This run uses the IHP SG13G2 PDK with a modified .lib file. The gates' delay, capacitance and power values were changed, so the results differ from those of the original IHP SG13G2. The other PDK files (.lef, .gds, wire RC) are unchanged.

$ cat config.mk
export PLATFORM = ihp-sg13g2
export DESIGN_NAME = jelly_bean_tasting_master
export DESIGN_NICKNAME = d
export VERILOG_FILES = /design/src/rtl/jelly_bean_tasting_master.sv
export SDC_FILE = /design/constraint.sdc
export NUM_CORES = 1
export LEC_CHECK = 0
export BUFFER_PORTS_ARGS = -buffer_cell sg13g2_buf_2
export CAP_MARGIN = 15
export CORE_AREA = 20 20 109 112
export DETAILED_ROUTE_END_ITERATION = 8
export DIE_AREA = 0 0 129 132
export GPL_ROUTABILITY_DRIVEN = 0
export LIB_FILES = /design/modified/sg13g2_stdcell_typ_1p20V_25C.lib
export PLACE_DENSITY = 0.9
export SYNTH_ARGS = -nofsm -noshare
export SYNTH_HDL_FRONTEND = slang
export SYNTH_SLANG_ARGS = --single-unit
$ cat constraint.sdc
create_clock -name clk -period 4.55 [get_ports clk]
set_input_delay 0 -clock clk [delete_from_list [all_inputs] [get_ports clk]]
set_output_delay 0 -clock clk [all_outputs]
set_load 0.03 [all_outputs]
$ cat src/rtl/jelly_bean_tasting_master.sv
// ---------------------------------------------------------------------------
// jelly_bean_types: shared bus encodings for the jelly bean bus.
//
// jelly_bean_tasting_master: bus initiator for the jelly bean taster.
//   It takes one order at a time on a valid/ready request port. For each
//   order it drives a WRITE cycle, then READ_LATENCY-1 NO_OP wait cycles,
//   then a READ cycle, and captures the taster's taste. The result is
//   returned on a valid/ready response port. Saturating YUMMY/YUCKY tallies
//   count the delivered results.
//
// Ports
//   clk, rst_n                  bus clock, asynchronous active-low reset
//   req_valid/req_ready         order handshake
//   req_flavor/color/sugar_free/sour   order fields
//   rsp_valid/rsp_ready         result handshake
//   rsp_taste, rsp_flavor       captured taste and the flavour of its order
//   flavor/color/sugar_free/sour/command   bus outputs to the taster
//   taste                       bus taste from the taster
//   yummy_cnt, yucky_cnt        saturating tallies of delivered results
//   busy                        master is not idle
// ---------------------------------------------------------------------------
package jelly_bean_types;
    typedef enum logic [2:0] {
        NO_FLAVOR  = 3'd0,
        APPLE      = 3'd1,
        BLUEBERRY  = 3'd2,
        BUBBLE_GUM = 3'd3,
        CHOCOLATE  = 3'd4
    } flavor_e;

    typedef enum logic [1:0] {
        RED   = 2'd0,
        GREEN = 2'd1,
        BLUE  = 2'd2
    } color_e;

    typedef enum logic [1:0] {
        NO_OP = 2'd0,
        READ  = 2'd1,
        WRITE = 2'd2
    } command_e;

    typedef enum logic [1:0] {
        UNKNOWN = 2'd0,
        YUMMY   = 2'd1,
        YUCKY   = 2'd2
    } taste_e;
endpackage

module jelly_bean_tasting_master
    import jelly_bean_types::*;
#(
    parameter int unsigned READ_LATENCY = 1,
    parameter int unsigned CNT_W        = 16
) (
    input  logic             clk,
    input  logic             rst_n,
    // order request
    input  logic             req_valid,
    output logic             req_ready,
    input  logic [2:0]       req_flavor,
    input  logic [1:0]       req_color,
    input  logic             req_sugar_free,
    input  logic             req_sour,
    // tasting response
    output logic             rsp_valid,
    input  logic             rsp_ready,
    output logic [1:0]       rsp_taste,
    output logic [2:0]       rsp_flavor,
    // jelly bean bus
    output logic [2:0]       flavor,
    output logic [1:0]       color,
    output logic             sugar_free,
    output logic             sour,
    output logic [1:0]       command,
    input  logic [1:0]       taste,
    // status
    output logic [CNT_W-1:0] yummy_cnt,
    output logic [CNT_W-1:0] yucky_cnt,
    output logic             busy
);

    typedef enum logic [2:0] {
        S_IDLE,
        S_WRITE,
        S_WAIT,
        S_READ,
        S_RESP
    } state_e;

    typedef struct packed {
        logic [2:0] flavor;
        logic [1:0] color;
        logic       sugar_free;
        logic       sour;
    } order_t;

    // WAIT lasts READ_LATENCY-1 cycles; the counter runs 0 .. READ_LATENCY-2.
    localparam int unsigned WAIT_W    = (READ_LATENCY > 2) ? $clog2(READ_LATENCY - 1) : 1;
    localparam int unsigned WAIT_LAST = (READ_LATENCY > 1) ? READ_LATENCY - 2 : 0;
    localparam logic [CNT_W-1:0] CNT_MAX = {CNT_W{1'b1}};

    state_e              state, state_nxt;
    order_t              order_q;
    logic [WAIT_W-1:0]   wait_cnt;
    logic                accept;
    logic                rsp_hs;
    logic                bus_active;

    assign accept    = req_valid && (state == S_IDLE);
    assign rsp_hs    = rsp_ready && (state == S_RESP);
    assign req_ready = (state == S_IDLE);
    assign rsp_valid = (state == S_RESP);
    assign busy      = (state != S_IDLE);

    // -----------------------------------------------------------------------
    // State register
    // -----------------------------------------------------------------------
    always_ff @(posedge clk or negedge rst_n) begin
        if (!rst_n) begin
            state <= S_IDLE;
        end else begin
            state <= state_nxt;
        end
    end

    // -----------------------------------------------------------------------
    // Next-state and bus outputs
    // -----------------------------------------------------------------------
    always_comb begin
        state_nxt  = state;
        bus_active = 1'b0;
        command    = NO_OP;
        unique case (state)
            S_IDLE: begin
                if (req_valid) begin
                    // NO_FLAVOR orders never touch the bus
                    state_nxt = (req_flavor != NO_FLAVOR) ? S_WRITE : S_RESP;
                end
            end
            S_WRITE: begin
                bus_active = 1'b1;
                command    = WRITE;
                state_nxt  = (READ_LATENCY > 1) ? S_WAIT : S_READ;
            end
            S_WAIT: begin
                bus_active = 1'b1;
                if (wait_cnt == WAIT_W'(WAIT_LAST)) begin
                    state_nxt = S_READ;
                end
            end
            S_READ: begin
                bus_active = 1'b1;
                command    = READ;
                state_nxt  = S_RESP;
            end
            S_RESP: begin
                if (rsp_ready) begin
                    state_nxt = S_IDLE;
                end
            end
            default: begin
                state_nxt = S_IDLE;
            end
        endcase
    end

    // Outside an access the bus rests at NO_OP/NO_FLAVOR so the taster holds.
    assign flavor     = bus_active ? order_q.flavor     : NO_FLAVOR;
    assign color      = bus_active ? order_q.color      : 2'd0;
    assign sugar_free = bus_active ? order_q.sugar_free : 1'b0;
    assign sour       = bus_active ? order_q.sour       : 1'b0;

    // -----------------------------------------------------------------------
    // Wait-cycle counter
    // -----------------------------------------------------------------------
    always_ff @(posedge clk or negedge rst_n) begin
        if (!rst_n) begin
            wait_cnt <= '0;
        end else if (state == S_WAIT) begin
            wait_cnt <= wait_cnt + WAIT_W'(1);
        end else begin
            wait_cnt <= '0;
        end
    end

    // -----------------------------------------------------------------------
    // Order latch and response capture
    // -----------------------------------------------------------------------
    always_ff @(posedge clk or negedge rst_n) begin
        if (!rst_n) begin
            order_q    <= '0;
            rsp_taste  <= UNKNOWN;
            rsp_flavor <= '0;
        end else begin
            if (accept) begin
                order_q    <= '{flavor:     req_flavor,
                                color:      req_color,
                                sugar_free: req_sugar_free,
                                sour:       req_sour};
                rsp_flavor <= req_flavor;
                if (req_flavor == NO_FLAVOR) begin
                    rsp_taste <= UNKNOWN;
                end
            end
            // taste is sampled at the edge that closes the READ cycle
            if (state == S_READ) begin
                rsp_taste <= taste;
            end
        end
    end

    // -----------------------------------------------------------------------
    // Saturating tallies, counted only on a delivered response
    // -----------------------------------------------------------------------
    always_ff @(posedge clk or negedge rst_n) begin
        if (!rst_n) begin
            yummy_cnt <= '0;
            yucky_cnt <= '0;
        end else if (rsp_hs) begin
            if (rsp_taste == YUMMY && yummy_cnt != CNT_MAX) begin
                yummy_cnt <= yummy_cnt + CNT_W'(1);
            end
            if (rsp_taste == YUCKY && yucky_cnt != CNT_MAX) begin
                yucky_cnt <= yucky_cnt + CNT_W'(1);
            end
        end
    end

endmodule

$ cat ihp-sg13g2_excerpts/config.mk
# Excerpt of ihp-sg13g2/config.mk
# A value set with ?= is a default, which the design's own settings replace.
export DONT_USE_CELLS += \
sg13g2_lgcp_1 \
sg13g2_sighold \
sg13g2_slgcp_1 \
sg13g2_dfrbp_2
export IO_PLACER_V ?= Metal2
export IO_PLACER_H ?= Metal3
export MIN_ROUTING_LAYER    ?= Metal2
export MAX_ROUTING_LAYER    ?= Metal5
$ cat ihp-sg13g2_excerpts/tech.lef
# Excerpt of ihp-sg13g2/lef/sg13g2_tech.lef
LAYER Metal2
  TYPE ROUTING ;
  DIRECTION VERTICAL ;
  PITCH 0.48 ;
  WIDTH 0.20 ;
END Metal2
LAYER Metal3
  TYPE ROUTING ;
  DIRECTION HORIZONTAL ;
  PITCH 0.42 ;
  WIDTH 0.20 ;
END Metal3
LAYER Metal4
  TYPE ROUTING ;
  DIRECTION VERTICAL ;
  PITCH 0.48 ;
  WIDTH 0.20 ;
END Metal4
LAYER Metal5
  TYPE ROUTING ;
  DIRECTION HORIZONTAL ;
  PITCH 0.42 ;
  WIDTH 0.20 ;
END Metal5
# Excerpt of ihp-sg13g2/lef/sg13g2_stdcell.lef
SITE CoreSite
  CLASS CORE ;
  SIZE 0.48 BY 3.78 ;
END CoreSite
$ cat ihp-sg13g2_excerpts/setRC.tcl
# Excerpt of ihp-sg13g2/setRC.tcl
# Resistance in kohm and capacitance in pF, per um of wire. Final timing uses extracted values instead.
set_layer_rc -layer Metal2 -resistance 2.53519E-03 -capacitance 1.69121E-04
set_layer_rc -layer Metal3 -resistance 1.54329E-03 -capacitance 1.82832E-04
set_layer_rc -layer Metal4 -resistance 6.31424E-04 -capacitance 1.66454E-04
set_layer_rc -layer Metal5 -resistance 6.84051E-04 -capacitance 8.57431E-05
set_wire_rc -signal -resistance 2.07259E-03 -capacitance 1.73072E-04
set_wire_rc -clock -resistance 2.48603E-03 -capacitance 1.44812E-04
$ cat ihp-sg13g2_excerpts/modified/cells.lib
/* Modified .lib (not the original IHP SG13G2 values) */
/* Excerpt of the modified library that the flow read. Cells: for some kinds of gate, the type with
   the most instances after synthesis of the first run. Some cells of the worst setup path after
   synthesis of the first run are included. Delay tables are given for some arcs of that path, cut
   to the rows and columns near its slews and loads. Where several tables fit an arc's edges, the
   slowest sets its delay; tables that set no delay on this path are left out. Further tables are
   examples, with their first few index points only. Other cells, attributes and tables are omitted.
   */
/* /design/modified/sg13g2_stdcell_typ_1p20V_25C.lib (modified) */
library (sg13g2_stdcell_typ_1p20V_25C) {
  delay_model : table_lookup;
  capacitive_load_unit (1,pf);
  leakage_power_unit : "1pW";
  time_unit : "1ns";
  voltage_unit : "1V";
  nom_voltage : 1.2;
  power_lut_template (POWER_7x7ds1) {
    variable_1 : input_transition_time;
    variable_2 : total_output_net_capacitance;
  }
  lu_table_template (TIMING_DELAY_7x7ds1) {
    variable_1 : input_net_transition;
    variable_2 : total_output_net_capacitance;
  }
  power_lut_template (passive_POWER_7x1ds1) {
    variable_1 : input_transition_time;
  }
  cell (sg13g2_a21oi_1) {
    area : 9.072;
    cell_leakage_power : 120.201;
    pin (Y) {
      direction : "output";
      function : "!((A1*A2)+B1)";
      max_capacitance : 0.3;
      timing () {
        related_pin : "A1";
        timing_sense : negative_unate;
        timing_type : combinational;
        cell_rise (TIMING_DELAY_7x7ds1) {
          index_1 ("0.0186, 0.0966");
          index_2 ("0.001, 0.0234, 0.039");
          values ( \
            "0.0652052, 0.248397, 0.373543", \
            "0.10098, 0.293515, 0.41925" \
          );
        }
      }
    }
    pin (A1) {
      direction : "input";
      capacitance : 0.00289336;
      rise_capacitance : 0.00286648;
      fall_capacitance : 0.00292024;
    }
    pin (A2) {
      direction : "input";
      capacitance : 0.00292751;
      rise_capacitance : 0.00297199;
      fall_capacitance : 0.00288303;
    }
    pin (B1) {
      direction : "input";
      capacitance : 0.00276316;
      rise_capacitance : 0.00283085;
      fall_capacitance : 0.00269548;
    }
  }
  cell (sg13g2_and2_1) {
    area : 9.072;
    cell_leakage_power : 136.234;
    pin (X) {
      direction : "output";
      function : "(A*B)";
      max_capacitance : 0.3;
    }
    pin (A) {
      direction : "input";
      capacitance : 0.0030765;
      rise_capacitance : 0.00307869;
      fall_capacitance : 0.0030743;
    }
    pin (B) {
      direction : "input";
      capacitance : 0.00306871;
      rise_capacitance : 0.00313329;
      fall_capacitance : 0.00300412;
    }
  }
  cell (sg13g2_and4_1) {
    area : 14.5152;
    pin (X) {
      direction : "output";
      function : "(A*B*C*D)";
      max_capacitance : 0.3;
      timing () {
        related_pin : "B";
        timing_sense : positive_unate;
        timing_type : combinational;
        cell_rise (TIMING_DELAY_7x7ds1) {
          index_1 ("0.174, 0.3294, 0.6408");
          index_2 ("0.001, 0.0234");
          values ( \
            "0.184171, 0.27083", \
            "0.221429, 0.311098", \
            "0.276248, 0.371994" \
          );
        }
      }
    }
    pin (A) {
      direction : "input";
      capacitance : 0.00286742;
      rise_capacitance : 0.00285124;
      fall_capacitance : 0.0028836;
    }
    pin (B) {
      direction : "input";
      capacitance : 0.00301991;
      rise_capacitance : 0.00306161;
      fall_capacitance : 0.00297819;
    }
    pin (C) {
      direction : "input";
      capacitance : 0.00301434;
      rise_capacitance : 0.00306731;
      fall_capacitance : 0.00296137;
    }
    pin (D) {
      direction : "input";
      capacitance : 0.00302397;
      rise_capacitance : 0.00308837;
      fall_capacitance : 0.00295956;
    }
  }
  cell (sg13g2_buf_1) {
    area : 7.2576;
    cell_leakage_power : 81.6346;
    pin (X) {
      direction : "output";
      function : "A";
      max_capacitance : 0.3;
      timing () {
        related_pin : "A";
        timing_sense : positive_unate;
        timing_type : combinational;
        cell_fall (TIMING_DELAY_7x7ds1) {
          index_1 ("0.0186, 0.0966, 0.174");
          index_2 ("0.0234, 0.039, 0.0648");
          values ( \
            "0.127311, 0.168473, 0.236198", \
            "0.16772, 0.20896, 0.276739", \
            "0.192888, 0.234256, 0.302216" \
          );
        }
      }
    }
    pin (A) {
      direction : "input";
      capacitance : 0.00296504;
      rise_capacitance : 0.00300348;
      fall_capacitance : 0.00292661;
    }
  }
  cell (sg13g2_dfrbpq_1) {
    area : 48.9888;
    cell_leakage_power : 306.31;
    pin (Q) {
      direction : "output";
      function : "IQ";
      max_capacitance : 0.3;
      timing () {
        related_pin : "CLK";
        timing_sense : non_unate;
        timing_type : rising_edge;
        cell_rise (TIMING_DELAY_7x7ds1) {
          index_1 ("0.0186, 0.0966");
          index_2 ("0.039, 0.0648, 0.108");
          values ( \
            "0.368172, 0.468071, 0.634235", \
            "0.421356, 0.520758, 0.687031" \
          );
        }
      }
    }
    pin (CLK) {
      direction : "input";
      capacitance : 0.00335131;
      rise_capacitance : 0.00359291;
      fall_capacitance : 0.00306944;
      internal_power () {
        rise_power (passive_POWER_7x1ds1) {
          index_1 ("0.0186, 0.0966");
          values ( \
            "0.0115991, 0.0111935" \
          );
        }
      }
    }
    pin (D) {
      direction : "input";
      capacitance : 0.00171774;
      rise_capacitance : 0.00170553;
      fall_capacitance : 0.00172996;
    }
    pin (RESET_B) {
      direction : "input";
      capacitance : 0.00615486;
      rise_capacitance : 0.00616687;
      fall_capacitance : 0.00614484;
    }
    ff (IQ,IQN) {
      clear : "RESET_B'";
      clocked_on : "CLK";
      next_state : "D";
    }
  }
  cell (sg13g2_inv_1) {
    area : 5.4432;
    cell_leakage_power : 42.8422;
    pin (Y) {
      direction : "output";
      function : "!(A)";
      max_capacitance : 0.3;
      timing () {
        related_pin : "A";
        timing_sense : negative_unate;
        timing_type : combinational;
        cell_rise (TIMING_DELAY_7x7ds1) {
          index_1 ("0.0186, 0.0966, 0.174");
          index_2 ("0.001, 0.0234");
          values ( \
            "0.0277623, 0.114611", \
            "0.0537751, 0.171962", \
            "0.0667701, 0.217391" \
          );
        }
      }
    }
    pin (A) {
      direction : "input";
      capacitance : 0.00312552;
      rise_capacitance : 0.00318193;
      fall_capacitance : 0.00306912;
    }
  }
  cell (sg13g2_mux2_1) {
    area : 18.144;
    cell_leakage_power : 258.656;
    pin (X) {
      direction : "output";
      function : "(!S*A0)+(S*A1)";
      max_capacitance : 0.3;
      timing () {
        related_pin : "S";
        timing_sense : negative_unate;
        timing_type : combinational;
        when : "(A0 * !A1)";
        cell_fall (TIMING_DELAY_7x7ds1) {
          index_1 ("0.0966, 0.174");
          index_2 ("0.001, 0.0234");
          values ( \
            "0.235629, 0.326056", \
            "0.264774, 0.35504" \
          );
        }
      }
      internal_power () {
        related_pin : "S";
        rise_power (POWER_7x7ds1) {
          index_1 ("0.0186, 0.0966, 0.174");
          index_2 ("0.001, 0.0234, 0.039");
          values ( \
            "0.00889523, 0.00926822, 0.00929517", \
            "0.00880572, 0.0091598, 0.00921703", \
            "0.00877515, 0.00905984, 0.0091202" \
          );
        }
      }
    }
    pin (A0) {
      direction : "input";
      capacitance : 0.00364252;
      rise_capacitance : 0.00369814;
      fall_capacitance : 0.00358688;
    }
    pin (A1) {
      direction : "input";
      capacitance : 0.00377884;
      rise_capacitance : 0.00383424;
      fall_capacitance : 0.00372344;
    }
    pin (S) {
      direction : "input";
      capacitance : 0.00661591;
      rise_capacitance : 0.00667653;
      fall_capacitance : 0.00655528;
    }
  }
  cell (sg13g2_nand2_1) {
    area : 7.2576;
    cell_leakage_power : 82.8705;
    pin (Y) {
      direction : "output";
      function : "!(A*B)";
      max_capacitance : 0.3;
      internal_power () {
        related_pin : "B";
        rise_power (POWER_7x7ds1) {
          index_1 ("0.0186, 0.0966, 0.174");
          index_2 ("0.001, 0.0234");
          values ( \
            "0.00172634, 0.00185691", \
            "0.00159133, 0.00173643", \
            "0.00169429, 0.00168186" \
          );
        }
      }
    }
    pin (A) {
      direction : "input";
      capacitance : 0.00271277;
      rise_capacitance : 0.00275198;
      fall_capacitance : 0.00267357;
    }
    pin (B) {
      direction : "input";
      capacitance : 0.00279943;
      rise_capacitance : 0.00291027;
      fall_capacitance : 0.00268859;
    }
  }
  cell (sg13g2_nand4_1) {
    area : 10.8864;
    pin (Y) {
      direction : "output";
      function : "!(A*B*C*D)";
      max_capacitance : 0.3;
      timing () {
        related_pin : "D";
        timing_sense : negative_unate;
        timing_type : combinational;
        cell_fall (TIMING_DELAY_7x7ds1) {
          index_1 ("0.0186, 0.0966");
          index_2 ("0.001, 0.0234");
          values ( \
            "0.0680242, 0.21393", \
            "0.0892111, 0.237788" \
          );
        }
      }
    }
    pin (A) {
      direction : "input";
      capacitance : 0.00269877;
      rise_capacitance : 0.00272832;
      fall_capacitance : 0.00266921;
    }
    pin (B) {
      direction : "input";
      capacitance : 0.00282972;
      rise_capacitance : 0.00292056;
      fall_capacitance : 0.00273887;
    }
    pin (C) {
      direction : "input";
      capacitance : 0.00284733;
      rise_capacitance : 0.00295011;
      fall_capacitance : 0.00274454;
    }
    pin (D) {
      direction : "input";
      capacitance : 0.00281938;
      rise_capacitance : 0.00293399;
      fall_capacitance : 0.00270477;
    }
  }
  cell (sg13g2_nor2_1) {
    area : 7.2576;
    cell_leakage_power : 48.9249;
    pin (Y) {
      direction : "output";
      function : "!(A+B)";
      max_capacitance : 0.3;
    }
    pin (A) {
      direction : "input";
      capacitance : 0.00285824;
      rise_capacitance : 0.00283145;
      fall_capacitance : 0.00288503;
    }
    pin (B) {
      direction : "input";
      capacitance : 0.00274392;
      rise_capacitance : 0.0028132;
      fall_capacitance : 0.00267462;
    }
  }
  cell (sg13g2_nor4_2) {
    area : 21.7728;
    pin (Y) {
      direction : "output";
      function : "!(A+B+C+D)";
      max_capacitance : 0.6;
      timing () {
        related_pin : "C";
        timing_sense : negative_unate;
        timing_type : combinational;
        cell_rise (TIMING_DELAY_7x7ds1) {
          index_1 ("0.0186, 0.0966, 0.174, 0.3294");
          index_2 ("0.001, 0.0468");
          values ( \
            "0.103383, 0.414152", \
            "0.130136, 0.443671", \
            "0.14812, 0.471116", \
            "0.173915, 0.526728" \
          );
        }
      }
    }
    pin (A) {
      direction : "input";
      capacitance : 0.00541335;
      rise_capacitance : 0.00535081;
      fall_capacitance : 0.00547588;
    }
    pin (B) {
      direction : "input";
      capacitance : 0.00537413;
      rise_capacitance : 0.00535782;
      fall_capacitance : 0.00539043;
    }
    pin (C) {
      direction : "input";
      capacitance : 0.00533174;
      rise_capacitance : 0.00535814;
      fall_capacitance : 0.00530533;
    }
    pin (D) {
      direction : "input";
      capacitance : 0.00520193;
      rise_capacitance : 0.00537556;
      fall_capacitance : 0.0050283;
    }
  }
  cell (sg13g2_o21ai_1) {
    area : 9.072;
    cell_leakage_power : 84.8488;
    pin (Y) {
      direction : "output";
      function : "!((A1+A2)*B1)";
      max_capacitance : 0.3;
      timing () {
        related_pin : "A1";
        timing_sense : negative_unate;
        timing_type : combinational;
        cell_rise (TIMING_DELAY_7x7ds1) {
          index_1 ("0.0186, 0.0966, 0.174");
          index_2 ("0.001, 0.0234");
          values ( \
            "0.100262, 0.33544", \
            "0.143022, 0.384048", \
            "0.170826, 0.425647" \
          );
        }
      }
    }
    pin (A1) {
      direction : "input";
      capacitance : 0.00458531;
      rise_capacitance : 0.00471128;
      fall_capacitance : 0.00445933;
    }
    pin (A2) {
      direction : "input";
      capacitance : 0.00454322;
      rise_capacitance : 0.00479745;
      fall_capacitance : 0.00428898;
    }
    pin (B1) {
      direction : "input";
      capacitance : 0.0043651;
      rise_capacitance : 0.00448748;
      fall_capacitance : 0.00424271;
    }
  }
  cell (sg13g2_or3_2) {
    area : 14.5152;
    cell_leakage_power : 112.454;
    pin (X) {
      direction : "output";
      function : "(A+B+C)";
      max_capacitance : 0.6;
      timing () {
        related_pin : "A";
        timing_sense : positive_unate;
        timing_type : combinational;
        cell_rise (TIMING_DELAY_7x7ds1) {
          index_1 ("0.0186, 0.0966");
          index_2 ("0.001, 0.0468, 0.078");
          values ( \
            "0.0811709, 0.161457, 0.209338", \
            "0.128887, 0.209944, 0.257686" \
          );
        }
      }
    }
    pin (A) {
      direction : "input";
      capacitance : 0.00279255;
      rise_capacitance : 0.0028015;
      fall_capacitance : 0.00278358;
    }
    pin (B) {
      direction : "input";
      capacitance : 0.00272326;
      rise_capacitance : 0.00276084;
      fall_capacitance : 0.00268569;
    }
    pin (C) {
      direction : "input";
      capacitance : 0.00258845;
      rise_capacitance : 0.0026946;
      fall_capacitance : 0.00248229;
    }
  }
  cell (sg13g2_xnor2_1) {
    area : 14.5152;
    cell_leakage_power : 192.819;
    pin (Y) {
      direction : "output";
      function : "!(A^B)";
      max_capacitance : 0.3;
      timing () {
        related_pin : "A";
        timing_sense : non_unate;
        timing_type : combinational;
        cell_rise (TIMING_DELAY_7x7ds1) {
          index_1 ("0.0186, 0.0966");
          index_2 ("0.001, 0.0234");
          values ( \
            "0.0522203, 0.178958", \
            "0.0786603, 0.20984" \
          );
        }
      }
    }
    pin (A) {
      direction : "input";
      capacitance : 0.00708346;
      rise_capacitance : 0.00712527;
      fall_capacitance : 0.00704164;
    }
    pin (B) {
      direction : "input";
      capacitance : 0.00641127;
      rise_capacitance : 0.00643811;
      fall_capacitance : 0.00638443;
    }
  }
}
(results with the modified .lib)
Yosys cells after proc, flatten, opt, wreduce, memory -nomap -nowiden --
Index checks and enable logic that the tools add are counted.
Storage, ports and cells: register bits 45, input port bits 13, output and inout port bits 49, logic and storage cells 53
Operators by class: add/subtract/negate cells 3, eq/ne operators 11, multiplexer cells 15, reduce and logical (&&, ||, !) cells 15
Operator list (count):
- 16-bit by 1-bit adder with 16-bit output, second input constant | 2
- 16-bit != test, second input constant | 2
- 3-bit two-way mux | 5
- 3-bit one-hot mux with 5 select lines | 1
- 2-bit two-way mux | 4
- 3-bit by 2-bit equality test with 1-bit output, second input constant | 2
- 3-bit zero test | 2
- 2-bit AND reduction | 3
- 3-bit nonzero test | 2
- 1-bit logical AND | 4
- 1-bit two-way mux | 4
- 2-bit != test, second input constant | 2
- 2-bit one-hot mux with 2 select lines | 1
- 2-bit nonzero test | 2
- 3-bit by 1-bit equality test with 1-bit output, second input constant | 1
- 3-bit equality test, second input constant | 1
- 3-bit AND reduction | 1
- 3-bit OR reduction | 1
- 2-bit by 1-bit equality test with 1-bit output, second input constant | 1
- 2-bit equality test, second input constant | 1
- 2-bit by 1-bit != test with 1-bit output, second input constant | 1
- 1-bit adder, second input constant | 1

Longest topological paths before layout --
Gate-level depths: netlist of the first run.
depth in word-level cells 4, gate-level depth with buffers 6, mapped depth without buffers 4

Worst setup path before layout of the first run --
No wires, ideal clock.
path kind register to register, from reg yucky_cnt[4], to reg yucky_cnt[14], data arrival time 1.340 ns, data required time 4.370 ns, setup slack 3.030 ns, stages on the path, launching flop included 6, buffers on the path 1, period minus slack after synthesis 1.520 ns, cell sequence dfrbpq_1 -> and4_1 -> nand4_1 -> buf_1 -> nor4_2 -> mux2_1
On the way: cells in the longest elaborated chain, start to end 3, elaborated cells on any way between the ends 4
RTL lines:
- from (decl) | RTL line 79 | output logic [CNT_W-1:0] yucky_cnt,
- from (signal assigned) | RTL line 225 | yucky_cnt <= yucky_cnt + CNT_W'(1);
- parallel branches: the longest is 3 deep, another holds 16-bit by 1-bit adder with 16-bit output
Several ways; the timed one is not identified. A chain may end at the register's enable or synchronous reset.

Final worst setup path of the first run --
from reg state[1], to reg yummy_cnt[13]
On the way: cells in the longest elaborated chain, start to end 3
RTL lines:
- from (decl) | RTL line 103 | state_e state, state_nxt;
- from (signal assigned) | RTL line 123 | state <= state_nxt;
- 3-bit equality test | RTL line 111 | assign rsp_hs = rsp_ready && (state == S_RESP);
- 1-bit logical AND | RTL line 111
- 2-bit AND reduction (no source line)
- to (signal assigned) | RTL line 222 | yummy_cnt <= yummy_cnt + CNT_W'(1);
- to (decl) | RTL line 78 | output logic [CNT_W-1:0] yummy_cnt,
Every way passes these cells.

Cells and area after synthesis of the first run, for the excerpt's cell types --
Instances and area:
- dfrbpq_1 | count 45, area of all instances 2204.5 µm²
- mux2_1 | count 24, area of all instances 435.5 µm²
- nand2_1 | count 19, area of all instances 137.9 µm²
- o21ai_1 | count 14, area of all instances 127.0 µm²
- inv_1 | count 14, area of all instances 76.2 µm²
- and2_1 | count 12, area of all instances 108.9 µm²
- a21oi_1 | count 11, area of all instances 99.8 µm²
- nor2_1 | count 10, area of all instances 72.6 µm²
- nand4_1 | count 9, area of all instances 98.0 µm²
- buf_1 | count 8, area of all instances 58.1 µm²
- and4_1 | count 6, area of all instances 87.1 µm²
- xnor2_1 | count 6, area of all instances 87.1 µm²
- nor4_2 | count 5, area of all instances 108.9 µm²
- or3_2 | count 2, area of all instances 29.0 µm²
- types not in the excerpt (16) | count 45, area of all instances 479.0 µm²
- all cells | count 230, area of all instances 4209.4 µm²

Slew, load and delay along the worst setup path after synthesis of the first run --
No wires, ideal clock.
Launch: path kind register to register, clock arrival at the launching flip-flop 0.0000 ns
Arc by arc:
- dfrbpq_1 | pins CLK -> Q, transitions rise -> rise, input transition 0.0000 ns, fanout 6, load capacitance 0.0471 pF, cell delay 0.3869 ns, arrival at the output 0.3869 ns
- and4_1 | pins B -> X, transitions rise -> rise, input transition 0.2753 ns, fanout 3, load capacitance 0.0089 pF, cell delay 0.2399 ns, arrival at the output 0.6268 ns
- nand4_1 | pins D -> Y, transitions rise -> fall, input transition 0.0678 ns, fanout 1, load capacitance 0.0029 pF, cell delay 0.0941 ns, arrival at the output 0.7208 ns
- buf_1 | pins A -> X, transitions fall -> fall, input transition 0.0904 ns, fanout 6, load capacitance 0.0242 pF, cell delay 0.1666 ns, arrival at the output 0.8875 ns
- nor4_2 | pins C -> Y, transitions fall -> rise, input transition 0.0976 ns, fanout 2, load capacitance 0.0094 pF, cell delay 0.1880 ns, arrival at the output 1.0755 ns
- mux2_1 | pins S -> X, transitions rise -> fall, input transition 0.1666 ns, fanout 1, load capacitance 0.0017 pF, cell delay 0.2649 ns, arrival at the output 1.3404 ns
End of the path: data arrival time 1.3404 ns, data required time 4.3700 ns, setup slack 3.0296 ns

(results with the modified .lib)
==> metrics.md, run 1 <==
| Metric | Value |
|---|---|
| Status | `finished, final reports clean` |
| Hold Startpoint | `rsp_ready` |
| FF-to-FF setup slack | `2.89 ns` |
| Commonest non-fill, non-tap cell in the layout | `buf_2` |
| Via density per instance | `6.06` |
| Layout Area Growth over Synthesis | `20.9%` |
| Final worst setup slack | `2.89 ns` |
| Max Clk Rate | `601 MHz` |
| Vias | `1,915` |
| RR Endpoint | `yummy_cnt[13]` |
| Critical path class | `reg2reg` |
| Max-fanout violation count | `0` |
| Antenna-violating nets left | `0` |
| Ranking of synthesized cells by area | `dfrbpq_1 52%, mux2_1 10%, nand2_1 3.3%` |
| Kind of cell adding the most delay to the critical path | `simple AND/OR/NAND/NOR gates` |
| PD cells | `227 nW/µm²` |
| Root Driver | `buf_4` |
| CP max stage cell | `or4_2` |
| First-pass GRT wire length | `12,200 µm` |
| Hold slack | `0.102 ns` |
| Startpoint types | `register` |
| Ports | `62` |
| Die area | `17,000 µm²` |
| Psw | `between 300 and 400 µW` |
| Reg2reg path depth | `5` |
| Fill count | `between 300 and 400` |
| Vias in the first global route | `1,968` |
| Syn nets | `around 240` |
| Max_cap viols | `0` |
| Fin nets | `328` |
| CP arrival | `1.79 ns` |
| Most frequent cells in the layout | `64 x buf_2, 45 x dfrbpq_1, 24 x mux2_1` |
| Sw Ratio | `28.1%` |
| Synth Instances | `230` |
| 1st-iter DRT viols | `60` |
| Post-synthesis register bit count | `45` |
| Total GRT Usage | `6.31%` |
| # rows | `23` |
| Comb power frac | `26.6%` |
| Ratio of cells with drive above 1 in the final layout | `26.3%` |
| Die X | `129 µm` |
| Critical path buffers and inverters | `1` |
| Initial core utilization | `approximately 55%` |
| Design area | `5090 µm²` |
| Setup Skew | `0.00638 ns` |
| Metal4 routed WL | `165 µm` |
| Tapcell count | `0` |
| P_int | `830 µW` |
| CTS tree | `built` |
| H-tree Lvls | `3` |
| Mapped Area | `4210 µm²` |
| CTS Buffer Depth | `2` |
| CTS buffer count | `9` |
| Peak VDD IR | `approximately 2400 µV` |
| Post-Place Setup Slack | `around 3 ns` |
| Diode count | `0` |
| RSZ-0062 raised after global routing | `false` |
| Critical-path cell list | `or2_2 -> buf_1 -> or4_2 -> nor4_2 -> mux2_1` |
| WL Metal2 | `4240 µm` |
| Clock transition at path regs | `around 0.060 ns` |
| Largest net degree at the start of global routing | `9` |
| RR Startpoint | `state[1]` |
| Detail Route Metal3 WL | `roughly 3300 µm` |
| Synth cell types | `30` |
| Max Slew Vio Count | `0` |
| Register area share after synthesis | `52.4%` |
| Buffers on Ports | `61` |
| DR pass1 iterations | `4` |
| Crit Path Max Fanout | `8` |
| CP max stage delay | `roughly 0.37 ns` |
| Gr ovfl total | `0` |
| DP HPWL | `6140 µm` |
| Post-synth top area cell | `dfrbpq_1` |
| Worst-margin pin slew | `between 0.3 and 0.4 ns` |
| Worst Path Required | `4.67 ns` |
| Final Hold Fails | `0` |
| Total wire length | `7740 µm` |
| Post-Place Cell Area | `4770 µm²` |
| Core region area | `roughly 7700 µm²` |
| Clk sinks | `45` |
| Clk pwr share | `13.9%` |
| WP depth | `5` |
| Setup Viol. Count Final | `0` |
| Syn avg cell area | `about 18 µm²` |
| Top cell type's share of synthesized area | `52.4%` |
| Class of the worst hold path | `in2reg` |
| Leak | `128 nW` |
| Die height | `132 µm` |
| CP Capture Type | `register` |
| Fin crit period | `1.66 ns` |
| Rel. slew slack | `85.7%` |
| Post-CTS setup buffers | `0` |
| WL/cell | `24.5 µm` |
| Final core utilization | `65.9%` |
| Sequential Power Share | `between 50% and 60%` |
| Fin crit share | `36.6%` |
| Initial antenna violation count | `0` |
| Hold path depth | `4` |
| Final TNS setup | `0 ns` |
| Hold EP | `state[2]` |
| Remaining DRCs | `0` |
| Synth Warn # | `1` |
| Clock Latency Late Sink | `around 0.29 ns` |
-- cell usage after synthesis --
cell type   n
nand2b_1    6
or2_1       1
a21o_1      3
buf_2       1
nor4_2      5
or3_1       1
a22oi_1     1
dfrbpq_1   45
buf_8       1
and3_1      1
buf_1       8
or2_2       1
nor2b_1     2
mux2_1     24
o21ai_1    14
and4_1      6
nor3_1      6
or3_2       2
nand3_1    12
nor3_2      1
or4_2       1
xor2_1      2
nand2_1    19
inv_1      14
a21oi_1    11
nor4_1      5
and2_1     12
nor2_1     10
nand4_1     9
xnor2_1     6
-- layout make-up --
class / instances / area [µm²] / area share, %
flip-flops and latches: 45 / 2200 / 43.3
multi-input cells: 161 / 1840 / 36.1
clock buffers: 12 / 158 / 3.10
inverters: 14 / 76.2 / 1.50
repair buffers: 84 / 811 / 15.9
-- timing repair --
item | CTS | global route
hold endpoints to repair | 11 | 0
hold buffers | 10 | 0
resized for setup | 0 | 0
-- state kept, by name, summed over array words and instances (netlist names) --
signal / flops
order_q: 7
rsp_taste: 2
state: 3
wait_cnt: 1
yucky_cnt: 16
yummy_cnt: 16
-- logic make-up (layout without fill, tap and decap cells) --
group	Yosys count	in the layout	synth area share, %
simple gates	100	100	24.0
flops	45	45	52.4
compound gates	29	29	6.55
mux	24	24	10.3
buf+inv	24	110	3.97
xor+xnor	8	8	2.76
-- power by group through the flow --
stage | clock network, mW | logic, mW | registers, mW
finish | 0.161 | 0.307 | 0.687
global route | 0.179 | 0.332 | 0.694
floorplan | 0 | 0.206 | 0.705
CTS | 0.165 | 0.310 | 0.688
detailed placement | 0 | 0.306 | 0.697
global placement | 0 | 0.299 | 0.695
-- tightest hold or removal path, cell delays in order --
cell,delay (ns)
buf_2,0.08
nor2_1,0.04
a22oi_1,0.11
o21ai_1,0.11
-- layer usage --
| layer | share of wire, % | GRT usage [%] | vias up |
|---|---|---|---|
| Metal5 | 0 | 0 | - |
| Metal4 | 2.1 | 0 | 0 |
| Metal3 | 43 | 9.74 | 40 |
| Metal2 | 55 | 16.1 | 854 |
| Metal1 | - | - | 1021 |
-- through the flow --
step                power, mW  std cells
floorplan               0.911        230
global placement        0.995        294
detailed placement       1.00        294
CTS                      1.16        316
global route             1.21        316
finish                   1.15        316
-- worst max-delay path by stage --
stage                            start            end  slack [ns]
after floorplan           yucky_cnt[4]  yucky_cnt[14]        3.03
after global placement        state[1]  yummy_cnt[14]        2.99
after detailed placement      state[1]  yummy_cnt[13]        2.92
after CTS                     state[1]  yummy_cnt[13]        2.90
after global routing          state[1]  yummy_cnt[14]        2.82
final                         state[1]  yummy_cnt[13]        2.89
(Power assumes the default switching activity.)
==> inputs of run 2 (changes only) <==
--- a/config.mk
+++ b/config.mk
@@ -5,14 +5,15 @@
 export SDC_FILE = /design/constraint.sdc
 export NUM_CORES = 1
 export LEC_CHECK = 0
+export ABC_AREA = 1
 export BUFFER_PORTS_ARGS = -buffer_cell sg13g2_buf_2
 export CAP_MARGIN = 15
-export CORE_AREA = 20 20 109 112
+export CORE_AREA = 20 20 115 118
 export DETAILED_ROUTE_END_ITERATION = 8
-export DIE_AREA = 0 0 129 132
+export DIE_AREA = 0 0 135 138
 export GPL_ROUTABILITY_DRIVEN = 0
 export LIB_FILES = /design/modified/sg13g2_stdcell_typ_1p20V_25C.lib
-export PLACE_DENSITY = 0.9
+export PLACE_DENSITY = 0.85
 export SYNTH_ARGS = -nofsm -noshare
 export SYNTH_HDL_FRONTEND = slang
 export SYNTH_SLANG_ARGS = --single-unit
==> constraint.sdc (replaced) <==
create_clock -name clk -period 1.4 [get_ports clk]
set_input_delay 0 -clock clk [delete_from_list [all_inputs] [get_ports clk]]
set_output_delay 0 -clock clk [all_outputs]
set_load 0.03 [all_outputs]
(results with the modified .lib)
==> run 2 against run 1 <==
The run now ends with setup timing unresolved. Fmax increased by 4.6%. Clock power grew to 3.6 times the previous value. Worst hold slack got worse by 0.090 ns. Core utilization rose by 2.2 points. Highest routed layer unchanged.
==> metrics.md, run 2 <==
| Metric | Value |
|---|---|
| Total wire length | `9520 µm` |
| Commonest non-fill, non-tap cell in the layout | `buf_1` |
| Fin crit period | `1.59 ns` |
| Layout Area Growth over Synthesis | `43.6%` |
| Worst Path Required | `1.55 ns` |
| CTS buffer count | `9` |
| DP HPWL | `6610 µm` |
| Syn avg cell area | `between 15 and 20 µm²` |
| Setup Skew | `0.00671 ns` |
| Ratio of cells with drive above 1 in the final layout | `34.5%` |
| Mapped Area | `about 4200 µm²` |
| Metal3 Usage GRT | `about 11%` |
| First-pass GRT wire length | `14,700 µm` |
| Initial antenna violation count | `0` |
| DR pass1 iterations | `4` |
| Worst-margin pin slew | `0.322 ns` |
| Die X | `135 µm` |
| Setup Viol. Count Final | `32` |
| Buffers on Ports | `61` |
| RSZ-0062 raised after global routing | `true` |
| Fin nets | `between 400 and 500` |
| Post-synth top area cell | `dfrbpq_1` |
| Most common cell in the netlist | `nand2_1` |
| Top cell type's share of synthesized area | `52.0%` |
| Register area share after synthesis | `around 52%` |
| H-tree Lvls | `3` |
| Max_cap viols | `0` |
| CTS Buffer Depth | `2` |
| Ports | `62` |
| # rows | `25` |
| Tot Pwr | `slightly below 4 mW` |
| Largest net degree at the start of global routing | `9` |
| Max-fanout violation count | `0` |
| Leak | `149 nW` |
| Ranking of synthesized cells by area | `dfrbpq_1 52%, nand2_1 18%, xnor2_1 5.1%` |
| Remaining DRCs | `0` |
| Startpoint types | `register` |
| Fin crit share | `114%` |
| Die height | `approximately 140 µm` |
| Top cells by count, synth | `106 x nand2_1, 45 x dfrbpq_1, 17 x inv_1` |
| Vias | `between 2,000 and 2,500` |
| GR Metal2 Demand/Resource | `between 15 and 20%` |
| Max Clk Rate | `629 MHz` |
| Core region area | `8940 µm²` |
| WL/cell | `about 22 µm` |
| Via density per instance | `5.10` |
| Vias in the first global route | `2,352` |
| Final worst setup slack | `-0.191 ns` |
| Tapcell count | `0` |
| Initial core utilization | `47.5%` |
| Primary FF master, synth | `dfrbpq_1` |
| Fill count | `437` |
| Hold slack | `about 0.011 ns` |
| Gr ovfl total | `0` |
| Synth Warn # | `1` |
| Rel. slew slack | `87.1%` |
| Post-synthesis register bit count | `45` |
| Antenna-violating nets left | `0` |
| Top Registers | `yucky_cnt x16, yummy_cnt x16, order_q x7` |
| PD cells | `635 nW/µm²` |
| Peak VDD IR | `~13,000 µV` |
| Diode count | `0` |
| Total GRT Usage | `6.95%` |
| Class of the worst hold path | `in2async` |
| Status | `finished with violations` |
| CTS tree | `built` |
| Final TNS setup | `-4.80 ns` |
| Most frequent cells in the layout | `78 x buf_1, 66 x buf_2, 63 x nand2_1` |
| Die area | `around 19,000 µm²` |
| Synth cell types | `22` |
| 1st-iter DRT viols | `about 110` |
| Crit Path Max Fanout | `6` |
| Syn nets | `around 290` |
| Clock transition at path regs | `approximately 0.060 ns` |
| Synth Instances | `272` |
| CP Capture Type | `register` |
| Failing checks | `setup timing` |
| CP arrival | `1.74 ns` |
| Final Hold Fails | `0` |
| Critical path class | `reg2reg` |
| Clk sinks | `between 40 and 50` |
| Max Slew Vio Count | `0` |
| Clock Latency Late Sink | `0.30 ns` |
| Root Driver | `buf_4` |
| Metal4 usage in global routing | `0%` |
| Gr busiest metal | `Metal2` |
run 2: path summary, 6_finish.rpt:
check                        startpoint  cells past startpoint            to  slack, ns
max                        yucky_cnt[1]                     12  yucky_cnt[3]      -0.19
min                               rst_n                      1  yummy_cnt[1]       0.01
max reg2reg                yucky_cnt[1]                     12  yucky_cnt[3]      -0.19
min reg2reg                    wait_cnt                      1      wait_cnt       0.37
max in group asynchronous         rst_n                      3  yucky_cnt[2]       0.89
min in group clk               wait_cnt                      1      wait_cnt       0.37
run 2: power breakdown:
part	total (mW)	internal, mW	switching, mW
clock network	0.575	0.244	0.331
logic	1.07	0.400	0.669
registers	2.22	2.14	0.0836
run 2: timing repair:
item	4_1_cts	5_1_grt
hold endpoints to repair	11	0
pin swaps	4	2
setup buffers	30	5
setup endpoints to repair	32	38
gates resized for setup	32	13
hold buffers	11	0
run 2: final cells by class:
class                           instances  area, µm²  share of cell area (%)
Multi-Input combinational cell        200       2010                    33.1
Clock buffer                           16        187                    3.07
Timing Repair Buffer                  160       1550                    25.5
Inverter                               19        116                    1.91
Sequential cell                        45       2220                    36.5
run 2: metal layers:
| layer | part of all wire, % | routed length [µm] | up-vias |
|---|---|---|---|
| Metal4 | 1.5 | 147 | 0 |
| Metal5 | 0 | 0 | - |
| Metal3 | 43 | 4050 | 35 |
| Metal1 | - | - | 1220 |
| Metal2 | 56 | 5320 | 987 |
run 2: cells by family after synthesis:
family	synth area share, %
simple gates	31.2
flops	52.0
xor+xnor	8.22
mux	1.71
buf+inv	4.75
compound gates	2.10
run 2: critical path: stages, from the launching register on:
cell,delay [ns]
dfrbpq_2,0.27
nand3_1,0.09
nor2b_2,0.08
nand4_1,0.12
nor2b_2,0.09
nand4_1,0.13
nor2b_2,0.13
nand3_1,0.12
nand2_2,0.13
inv_4,0.10
buf_8,0.12
nand2_2,0.03
nand2_2,0.03
run 2: per-stage QoR:
stage | instances | utilization (%) | setup slack [ns] | cell area, µm²
floorplan | 272 | - | -0.330 | 4330
detailed placement | 382 | 58.9 | -0.174 | 5270
finish | 440 | 68.1 | -0.191 | 6090
global placement | 382 | 58.9 | -0.118 | 5270
global route | 440 | 68.1 | -0.332 | 6090
CTS | 437 | 67.1 | -0.115 | 5990
==> inputs of run 3 (changes only) <==
--- a/config.mk
+++ b/config.mk
@@ -8,9 +8,9 @@
 export ABC_AREA = 1
 export BUFFER_PORTS_ARGS = -buffer_cell sg13g2_buf_2
 export CAP_MARGIN = 15
-export CORE_AREA = 20 20 115 118
+export CORE_AREA = 18 18 113 116
 export DETAILED_ROUTE_END_ITERATION = 8
-export DIE_AREA = 0 0 135 138
+export DIE_AREA = 0 0 131 134
 export GPL_ROUTABILITY_DRIVEN = 0
 export LIB_FILES = /design/modified/sg13g2_stdcell_typ_1p20V_25C.lib
 export PLACE_DENSITY = 0.85
(results with the modified .lib)
==> run 3 against run 2 <==
The run still ends with setup timing unresolved. Worst hold slack improved by 0.34 ns. Worst setup slack improved by 0.11 ns. Routed wire length fell by 5.8%. Sequential share of layout area rose by 0.55 points. Sequential power barely moved. Fmax rose by 7.3%. Combinational power barely moved. Core utilization fell by 1.0 points. Power fell by 0.45%. Final area fell by 1.5%. Critical endpoint is now yummy_cnt[9]. Largest cell class unchanged.
==> metrics.md, run 3 (same netlist as run 2, synthesis figures left out) <==
| Metric | Value |
|---|---|
| Fin crit period | `1.48 ns` |
| 1st-iter DRT viols | `between 150 and 200` |
| Most frequent cells in the layout | `67 x buf_2, 64 x buf_1, 58 x nand2_1` |
| Critical-path cell list | `nand3_1 -> nor2b_2 -> nand4_1 -> nor2b_2 -> nand4_1 -> nor2b_2 -> nand3_1 -> nand2_2 -> inv_4 -> buf_8 -> nand2_2 -> nand2_2` |
| Final core utilization | `67.1%` |
| Ports | `62` |
| Peak VDD IR | `10,700 µV` |
| Via density per instance | `5.11` |
| Reg2reg path depth | `12` |
| Psw | `roughly 1.1 mW` |
| # rows | `25` |
| Max_cap viols | `0` |
| Clk sinks | `45` |
| Commonest non-fill, non-tap cell in the layout | `buf_2` |
| Clk pwr share | `14.6%` |
| CP max stage cell | `dfrbpq_2` |
| CTS tree | `built` |
| Diode count | `0` |
| Total GRT Usage | `7.35%` |
| Top Registers | `yucky_cnt x16, yummy_cnt x16, order_q x7` |
| Die height | `134 µm` |
| Fin crit share | `106%` |
| H-tree Lvls | `3` |
| Hold path depth | `4` |
| Antenna-violating nets left | `0` |
| Class of the worst hold path | `in2reg` |
| Initial antenna violation count | `0` |
| Clock transition at path regs | `0.06 ns` |
| Vias in the first global route | `2,199` |
| CP max stage delay | `0.27 ns` |
| CTS buffer count | `9` |
| Clock Latency Late Sink | `0.30 ns` |
| Post-Place Setup Slack | `-0.114 ns` |
| Fin nets | `436` |
| Buffers on Ports | `61` |
| First-pass GRT wire length | `between 10,000 and 15,000 µm` |
| Design area | `6000 µm²` |
| DR pass1 iterations | `4` |
| CP Capture Type | `register` |
| Setup Skew | `approximately 0.0065 ns` |
| P_int | `between 2 and 3 mW` |
| Rel. slew slack | `86.8%` |
| Failing checks | `setup timing` |
| Largest net degree at the start of global routing | `9` |
| Startpoint types | `register` |
| PD cells | `~640 nW/µm²` |
| Crit Path Max Fanout | `6` |
| RSZ-0062 raised after global routing | `true` |
| Final Hold Fails | `0` |
| Comb power frac | `around 28%` |
| Post-Place Cells | `377` |
| Setup Viol. Count Final | `30` |
| WL/cell | `21.0 µm` |
| Worst Path Required | `1.56 ns` |
| Status | `finished with violations` |
| Ratio of cells with drive above 1 in the final layout | `36.8%` |
| Total wire length | `8970 µm` |
| Die area | `between 15,000 and 20,000 µm²` |
| Root Driver | `buf_4` |
| Gr ovfl total | `0` |
| Critical path class | `reg2reg` |
| Tapcell count | `0` |
| Sw Ratio | `27.9%` |
| Max Slew Vio Count | `0` |
| DP HPWL | `6770 µm` |
| CP arrival | `1.64 ns` |
| Remaining DRCs | `0` |
| Sequential Power Share | `57.6%` |
| Core region area | `8940 µm²` |
| Die X | `131 µm` |
| Hold slack | `0.351 ns` |
| Post-Place Cell Area | `5270 µm²` |
| FF-to-FF setup slack | `-0.08 ns` |
| Max-fanout violation count | `0` |
| Worst-margin pin slew | `0.331 ns` |
| Initial core utilization | `47.5%` |
| Vias | `approximately 2,200` |
| Layout Area Growth over Synthesis | `41.4%` |
| Leak | `between 150 and 200 nW` |
| Fin cells | `427` |
| Final worst setup slack | `-0.0822 ns` |
| CTS Buffer Depth | `2` |
| Max Clk Rate | `675 MHz` |
==> run 3: changes by cell type in the layout (fill, tap and decap cells not counted), sizes merged <==
| cell | delta |
|---|---|
| buf | -14 |
| dlygate4sd3 | +1 |
==> run 3: stage by stage <==
stage	total power [mW]	setup TNS [ns]
after global routing	4.01	-6.74
after floorplan	2.91	-8.86
after CTS	3.83	-2.01
after detailed placement	3.27	-2.51
after global placement	3.22	-1.02
final	3.85	-1.95
==> run 3: layer usage <==
metal | global-route usage, % | routed length, µm | vias to the layer above
Metal1 | - | - | 1200
Metal2 | 20.6 | 5030 | 935
Metal3 | 10.3 | 3690 | 45
Metal4 | 0.110 | 248 | 2
Metal5 | 0 | 7 | -
==> run 3: repair_timing <==
action | CTS | global route
setup buffers | 25 | 1
endpoints found under the hold margin | 11 | 4
setup endpoints to repair | 32 | 39
resized for setup | 23 | 21
pin swaps | 7 | 4
hold buffers | 11 | 1
==> run 3: power by group through the flow <==
stage | logic (mW) | registers (mW) | clock network (mW)
after floorplan | 0.589 | 2.32 | 0
after global placement | 0.984 | 2.24 | 0
after detailed placement | 1.02 | 2.24 | 0
after CTS | 1.04 | 2.22 | 0.580
after global routing | 1.15 | 2.23 | 0.631
final | 1.07 | 2.21 | 0.563
==> run 3: worst paths after layout <==
kind,start,to
max,yummy_cnt[2],yummy_cnt[9]
min,rsp_ready,state[2]
max reg2reg,yummy_cnt[2],yummy_cnt[9]
min reg2reg,wait_cnt,wait_cnt
max in group asynchronous,rst_n,yucky_cnt[11]
min in group asynchronous,rst_n,rsp_taste[1]
==> run 3: layout make-up <==
| class | count | area, µm² |
|---|---|---|
| clock buffer | 15 | 180 |
| fill | 442 | 2940 |
| inverter | 19 | 116 |
| multi-input combinational | 200 | 2030 |
| sequential | 45 | 2220 |
| timing repair buffer | 148 | 1450 |
==> run 3: worst max-delay path: cells and delay by family, from the launching register on <==
| kind | cells | cell delay (ns) |
|---|---|---|
| and+or+nand+nor | 10 | 0.87 |
| DFF | 1 | 0.27 |
| buffers and inverters | 2 | 0.19 |
